## src/rtl/keypad_scan_4x4.sv

```systemverilog
// keypad_scan_4x4
//   Scans a 4x4 matrix keypad one column at a time, debounces across whole
//   scans and reports one stable key as a 4-bit code.
//
// Parameters
//   DIV_EXP   : log2 of clocks per column step (scan tick every 2^DIV_EXP clk)
//   DEB_SCANS : consecutive identical full scans to accept a press/release (2..15)
//
// Ports
//   clk       : system clock, rising edge
//   reset     : synchronous, active-low
//   row_in    : keypad rows, active-low, asynchronous (2-FF synchronized)
//   col_out   : column strobe, active-low, one-cold
//   key_code  : accepted key, 4*row + col
//   key_valid : one-cycle pulse on acceptance of a new key
//   key_held  : high from acceptance until the release is debounced
//   multi_key : most recent completed scan saw two or more keys
module keypad_scan_4x4 #(
    parameter int unsigned DIV_EXP   = 17,
    parameter int unsigned DEB_SCANS = 4
) (
    input  logic       clk,
    input  logic       reset,
    input  logic [3:0] row_in,
    output logic [3:0] col_out,
    output logic [3:0] key_code,
    output logic       key_valid,
    output logic       key_held,
    output logic       multi_key
);

    typedef enum logic [1:0] {
        IDLE,
        DEB_PRESS,
        HELD,
        DEB_REL
    } state_t;

    localparam logic [3:0] DEB_LIMIT = 4'(DEB_SCANS);

    logic [DIV_EXP-1:0] div_cnt;
    logic               tick;
    logic               eval;
    logic [3:0]         row_meta;
    logic [3:0]         row_sync;
    logic [1:0]         col;
    logic [15:0]        scan_rec;
    logic [15:0]        scan_full;
    logic [4:0]         n_keys;
    logic [3:0]         single_code;
    logic               scan_empty;
    logic               scan_single;

    state_t     state, state_nxt;
    logic [3:0] cnt, cnt_nxt;
    logic [3:0] cand, cand_nxt;
    logic [3:0] code_nxt;
    logic       valid_nxt;
    logic       held_nxt;
    logic       multi_nxt;

    assign tick    = &div_cnt;
    // Evaluation happens on the tick that samples the last column.
    assign eval    = tick && (col == 2'd3);
    assign col_out = ~(4'b0001 << col);

    // Scan record including the column being sampled on this tick, so the
    // evaluation sees all 16 positions in the same cycle.
    always_comb begin
        scan_full = scan_rec;
        for (int unsigned r = 0; r < 4; r++) begin
            for (int unsigned c = 0; c < 4; c++) begin
                if (col == 2'(c)) begin
                    scan_full[4*r+c] = scan_rec[4*r+c] | ~row_sync[r];
                end
            end
        end
    end

    always_comb begin
        n_keys      = '0;
        single_code = '0;
        for (int unsigned i = 0; i < 16; i++) begin
            n_keys = n_keys + 5'(scan_full[i]);
            if (scan_full[i]) begin
                single_code = 4'(i);
            end
        end
    end

    assign scan_empty  = (n_keys == 5'd0);
    assign scan_single = (n_keys == 5'd1);

    // Divider, synchronizer, column stepping and scan record.
    always_ff @(posedge clk) begin
        if (!reset) begin
            div_cnt  <= '0;
            row_meta <= '1;
            row_sync <= '1;
            col      <= '0;
            scan_rec <= '0;
        end else begin
            div_cnt  <= div_cnt + 1'b1;
            row_meta <= row_in;
            row_sync <= row_meta;
            if (tick) begin
                col      <= col + 2'd1;
                scan_rec <= eval ? '0 : scan_full;
            end
        end
    end

    // Debounce FSM state and registered outputs.
    always_ff @(posedge clk) begin
        if (!reset) begin
            state     <= IDLE;
            cnt       <= '0;
            cand      <= '0;
            key_code  <= '0;
            key_valid <= 1'b0;
            key_held  <= 1'b0;
            multi_key <= 1'b0;
        end else begin
            state     <= state_nxt;
            cnt       <= cnt_nxt;
            cand      <= cand_nxt;
            key_code  <= code_nxt;
            key_valid <= valid_nxt;
            key_held  <= held_nxt;
            multi_key <= multi_nxt;
        end
    end

    always_comb begin
        state_nxt = state;
        cnt_nxt   = cnt;
        cand_nxt  = cand;
        code_nxt  = key_code;
        valid_nxt = 1'b0;
        held_nxt  = key_held;
        multi_nxt = multi_key;
        if (eval) begin
            multi_nxt = (n_keys >= 5'd2);
            case (state)
                IDLE: begin
                    if (scan_single) begin
                        state_nxt = DEB_PRESS;
                        cand_nxt  = single_code;
                        cnt_nxt   = 4'd1;
                    end
                end
                DEB_PRESS: begin
                    if (scan_single) begin
                        if (single_code == cand) begin
                            cnt_nxt = cnt + 4'd1;
                            if (cnt + 4'd1 == DEB_LIMIT) begin
                                state_nxt = HELD;
                                code_nxt  = cand;
                                valid_nxt = 1'b1;
                                held_nxt  = 1'b1;
                            end
                        end else begin
                            cand_nxt = single_code;
                            cnt_nxt  = 4'd1;
                        end
                    end else begin
                        state_nxt = IDLE;
                        cnt_nxt   = '0;
                    end
                end
                HELD: begin
                    if (scan_empty) begin
                        state_nxt = DEB_REL;
                        cnt_nxt   = 4'd1;
                    end
                end
                DEB_REL: begin
                    if (scan_empty) begin
                        cnt_nxt = cnt + 4'd1;
                        if (cnt + 4'd1 == DEB_LIMIT) begin
                            state_nxt = IDLE;
                            held_nxt  = 1'b0;
                        end
                    end else begin
                        state_nxt = HELD;
                    end
                end
                default: state_nxt = IDLE;
            endcase
        end
    end

endmodule

```

## config.mk

```make
export PLATFORM = asap7
export DESIGN_NAME = keypad_scan_4x4
export DESIGN_NICKNAME = d
export VERILOG_FILES = /design/src/rtl/keypad_scan_4x4.sv
export SDC_FILE = /design/constraint.sdc
export NUM_CORES = 1
export LEC_CHECK = 0
export BUFFER_PORTS_ARGS = -buffer_cell BUFx3_ASAP7_75t_R
export CAP_MARGIN = 40
export CELL_PAD_IN_SITES_DETAIL_PLACEMENT = 1
export CELL_PAD_IN_SITES_GLOBAL_PLACEMENT = 2
export CORE_MARGIN = 1
export CORE_UTILIZATION = 27
export CORNER = TC
export DETAILED_ROUTE_END_ITERATION = 6
export GPL_TIMING_DRIVEN = 0
export PLACE_DENSITY_LB_ADDON = 0.08
export SYNTH_ARGS = -nofsm -noshare
export SYNTH_HDL_FRONTEND = slang
export SYNTH_SLANG_ARGS = --single-unit
```

## constraint.sdc

```tcl
# times in ps, capacitances in fF
create_clock -name clk -period 690 [get_ports clk]
set_clock_uncertainty 15 [all_clocks]
set_input_delay 69 -clock clk [delete_from_list [all_inputs] [get_ports clk]]
set_output_delay 69 -clock clk [all_outputs]
set_load 1 [all_outputs]
```

==> metrics.txt <==
Num CTS Buffers=9; Async SR Flop Fraction=0; drt initial violations=slightly below 80; CP Launch Point=col[1]; Placed Cells=about 470; synth unique cells=33; largest fanout on the critical path=7; most common cell after layout, fill and taps aside=DFFHQNx1; Vias per Instance=6.40; layout cell share with drive strength beyond 1=0.353; Primary FF master, synth=DFFHQNx1; Clk Latency, worst-skew pair=approximately 63 ps; reg2reg setup slack=~14 ps; peak supply drop=0.818 mV; crit-path max cell delay=87 ps; largest family of logic cells by synthesized area=simple AND/OR/NAND/NOR gates; final setup fails=0; Fmax achieved=around 1.5 GHz; RSZ-0062 raised after global routing=yes; Adder-Cell Fraction of Synth Area=0.0389; global route overflow=0; die area=~230 µm²; mean post-synth cell area=approximately 0.13 µm²; total clock sinks=60; critical path type=reg2reg; crit path time final=676 ps; sequential area share after synthesis=0.370; Core Region=171 µm²; synth warn=1; clk buf depth=2; P_leak=between 50 and 60 nW; simple-gate portion of the synthesized area=0.302; fin. max-slew vios=0; dpl ws=-60.1 ps; syn_nets=between 300 and 400; I/O Buffers=15; gpl congestion=roughly 0.54; Final Hold Vio Count=0; pin count of the biggest net entering global routing=11; Residual DRC=0; ant diodes=0; Non-Filler Instances=a little over 500; clk slew on worst S/H paths=21 ps; Initial Util=0.277; Std-Cell Rows=48; worst hold-check path type=in2reg; setup TNS=0 ps; Post-Synthesis Cells=~360; DIE WIDTH=between 15 and 20 µm; Worst setup EP type=flip-flop; reg-to-reg startpoint=col[1]; Buffers & Inverters on Critical Path=3; worst setup slack after layout=14.4 ps; status=complete, no violations; Final ANT Viol Nets=0; Max Cap Violations=0; vias in the first global route=approximately 3200; Util after Layout=0.322; height of the die=approximately 15 µm; Routed WL per cell=just under 2 µm; WP data required=between 700 and 800 ps; IO Pins=17; CP arrival=713 ps; Pwr per Cell Area=~3500 nW/µm²; worst hold start=row_in[0]; first-pass GRT wire length=around 1600 µm; Final Cycle Share=0.979; TritonCTS clock tree=built; mapped cell area=47.3 µm²; htree depth=3; Compound-Gate Fraction of Synth Area=0.215; CP startpoint kind=flip-flop; final wirelength=roughly 1000 µm; post-detail-place hpwl=between 700 and 800 µm; critical path cell sequence=BUFx3 -> NAND2x2 -> OA21x2 -> FAx1 -> FAx1 -> FAx1 -> INVx1 -> FAx1 -> OR3x1 -> AO21x1 -> BUFx6f -> OR4x1 -> AO21x1 -> OA211x2 -> AO21x2 -> XNOR2x2 -> AND2x4; most frequent cells in the layout=DFFHQNx1, BUFx3, INVx1; most used cell, CP=FAx1; via count=roughly 3200; #FFs+latches synth=60; Max-slew headroom=0.686; hold-fix buffers at CTS=0; Final nets=419; CP top delay family=adder cells; synthesis-to-layout area growth=16.2%; First-pass DRT Iterations=3; post-synthesis xor/xnor area fraction=0.0170; CTS root buf=BUFx4; GRT Overall Usage=0.0559; slew of the pin with the lowest slew margin=between 100 and 150 ps; Slowest-stage cell, CP=FAx1
-- cell usage after synthesis, drive strengths merged, types with 2 or more instances --
cell type / instances / area, µm²
AND5: 3 / 0.350
DFFHQN: 60 / 17.5
AO211: 2 / 0.467
OR4: 6 / 0.612
OR2: 19 / 1.66
AND4: 6 / 0.612
AO32: 3 / 0.350
AND3: 29 / 2.65
XNOR2: 4 / 0.642
NAND3: 4 / 0.642
OAI21: 15 / 1.75
OR5: 2 / 0.233
AOI21: 15 / 1.75
AND2: 10 / 0.933
AO21: 10 / 0.875
NOR2: 12 / 1.05
FA: 9 / 1.84
AO221: 2 / 0.292
OA21: 16 / 1.63
NAND2: 33 / 2.95
OR3: 28 / 2.45
AOI211: 2 / 0.350
INV: 32 / 1.40
BUF: 17 / 1.27
OA211: 20 / 2.33
-- flip-flops by register name, summed over array words and instances (netlist names), 2 cells and up --
name,count
col,2
cand,4
cnt,4
scan_rec,16
key_code,4
row_meta,4
div_cnt,17
row_sync,4
state,2
-- power by group --
group / switching (mW) / total [mW] / leakage, nW / internal, mW
registers: 0.000928 / 0.104 / 13.2 / 0.103
logic: 0.00882 / 0.0158 / 40.4 / 0.00690
clock network: 0.0402 / 0.0735 / 1.76 / 0.0333
total: 0.0499 / 0.194 / 55.3 / 0.144
-- what timing repair did --
action                     4_1_cts  5_1_grt
gates resized for setup          6        4
setup endpoints to repair       15        8
setup buffers                   14        6
pin swaps                       14       15
-- area by class of cell --
cell class	instances	area, µm²
clock inverter	3	0.248
buffer	14	1.20
sequential	60	17.5
clock buffer	12	1.27
inverter	32	1.40
fill	957	116
multi-input combinational	254	27.5
timing repair buffer	33	3.00
tap	96	2.80
-- worst paths after layout --
| check | to | cells past startpoint |
|---|---|---|
| worst min register to register | row_sync[3] | 1 |
| worst min-delay path | row_meta[0] | 2 |
| worst max register to register | state[0] | 17 |
| worst max-delay path | state[0] | 17 |
-- kinds of logic after synthesis --
logic type | count (synthesis)
flip-flops | 60
AO/OA/AOI/OAI | 87
XOR/XNOR | 5
AND/OR/NAND/NOR | 153
buffers and inverters | 49
adder cells (fa/ha/maj) | 9
-- stage by stage --
stage / hold slack, ps / area [µm²] / power (mW)
final: 11.1 / 55.0 / 0.194
after global routing: 5.10 / 55.0 / 0.200
after CTS: 7.60 / 54.3 / 0.196
after detailed placement: 31.4 / 51.5 / 0.122
after global placement: 31.4 / 51.5 / 0.122
after floorplan: 30.7 / 47.4 / 0.120
-- layer usage --
layer | vias up | global-route usage | routed length, µm
M5 | 0 | 0.0209 | 21
M1 | 1330 | - | -
M4 | 19 | 0.0124 | 29
M2 | 1812 | 0.129 | 464
M7 | - | 0 | 0
M6 | 0 | 0 | 0
M3 | 64 | 0.110 | 487
-- worst register-to-register path, stage by stage (launching register included) --
cell and delay (ps):
DFFHQNx2 68, BUFx3 26, NAND2x2 19, OA21x2 30
FAx1 67, FAx1 87, FAx1 57, INVx1 22
FAx1 20, OR3x1 32, AO21x1 25, BUFx6f 20
OR4x1 37, AO21x1 23, OA211x2 38, AO21x2 31
XNOR2x2 32, AND2x4 18
Power figures use the tool's default switching activity.
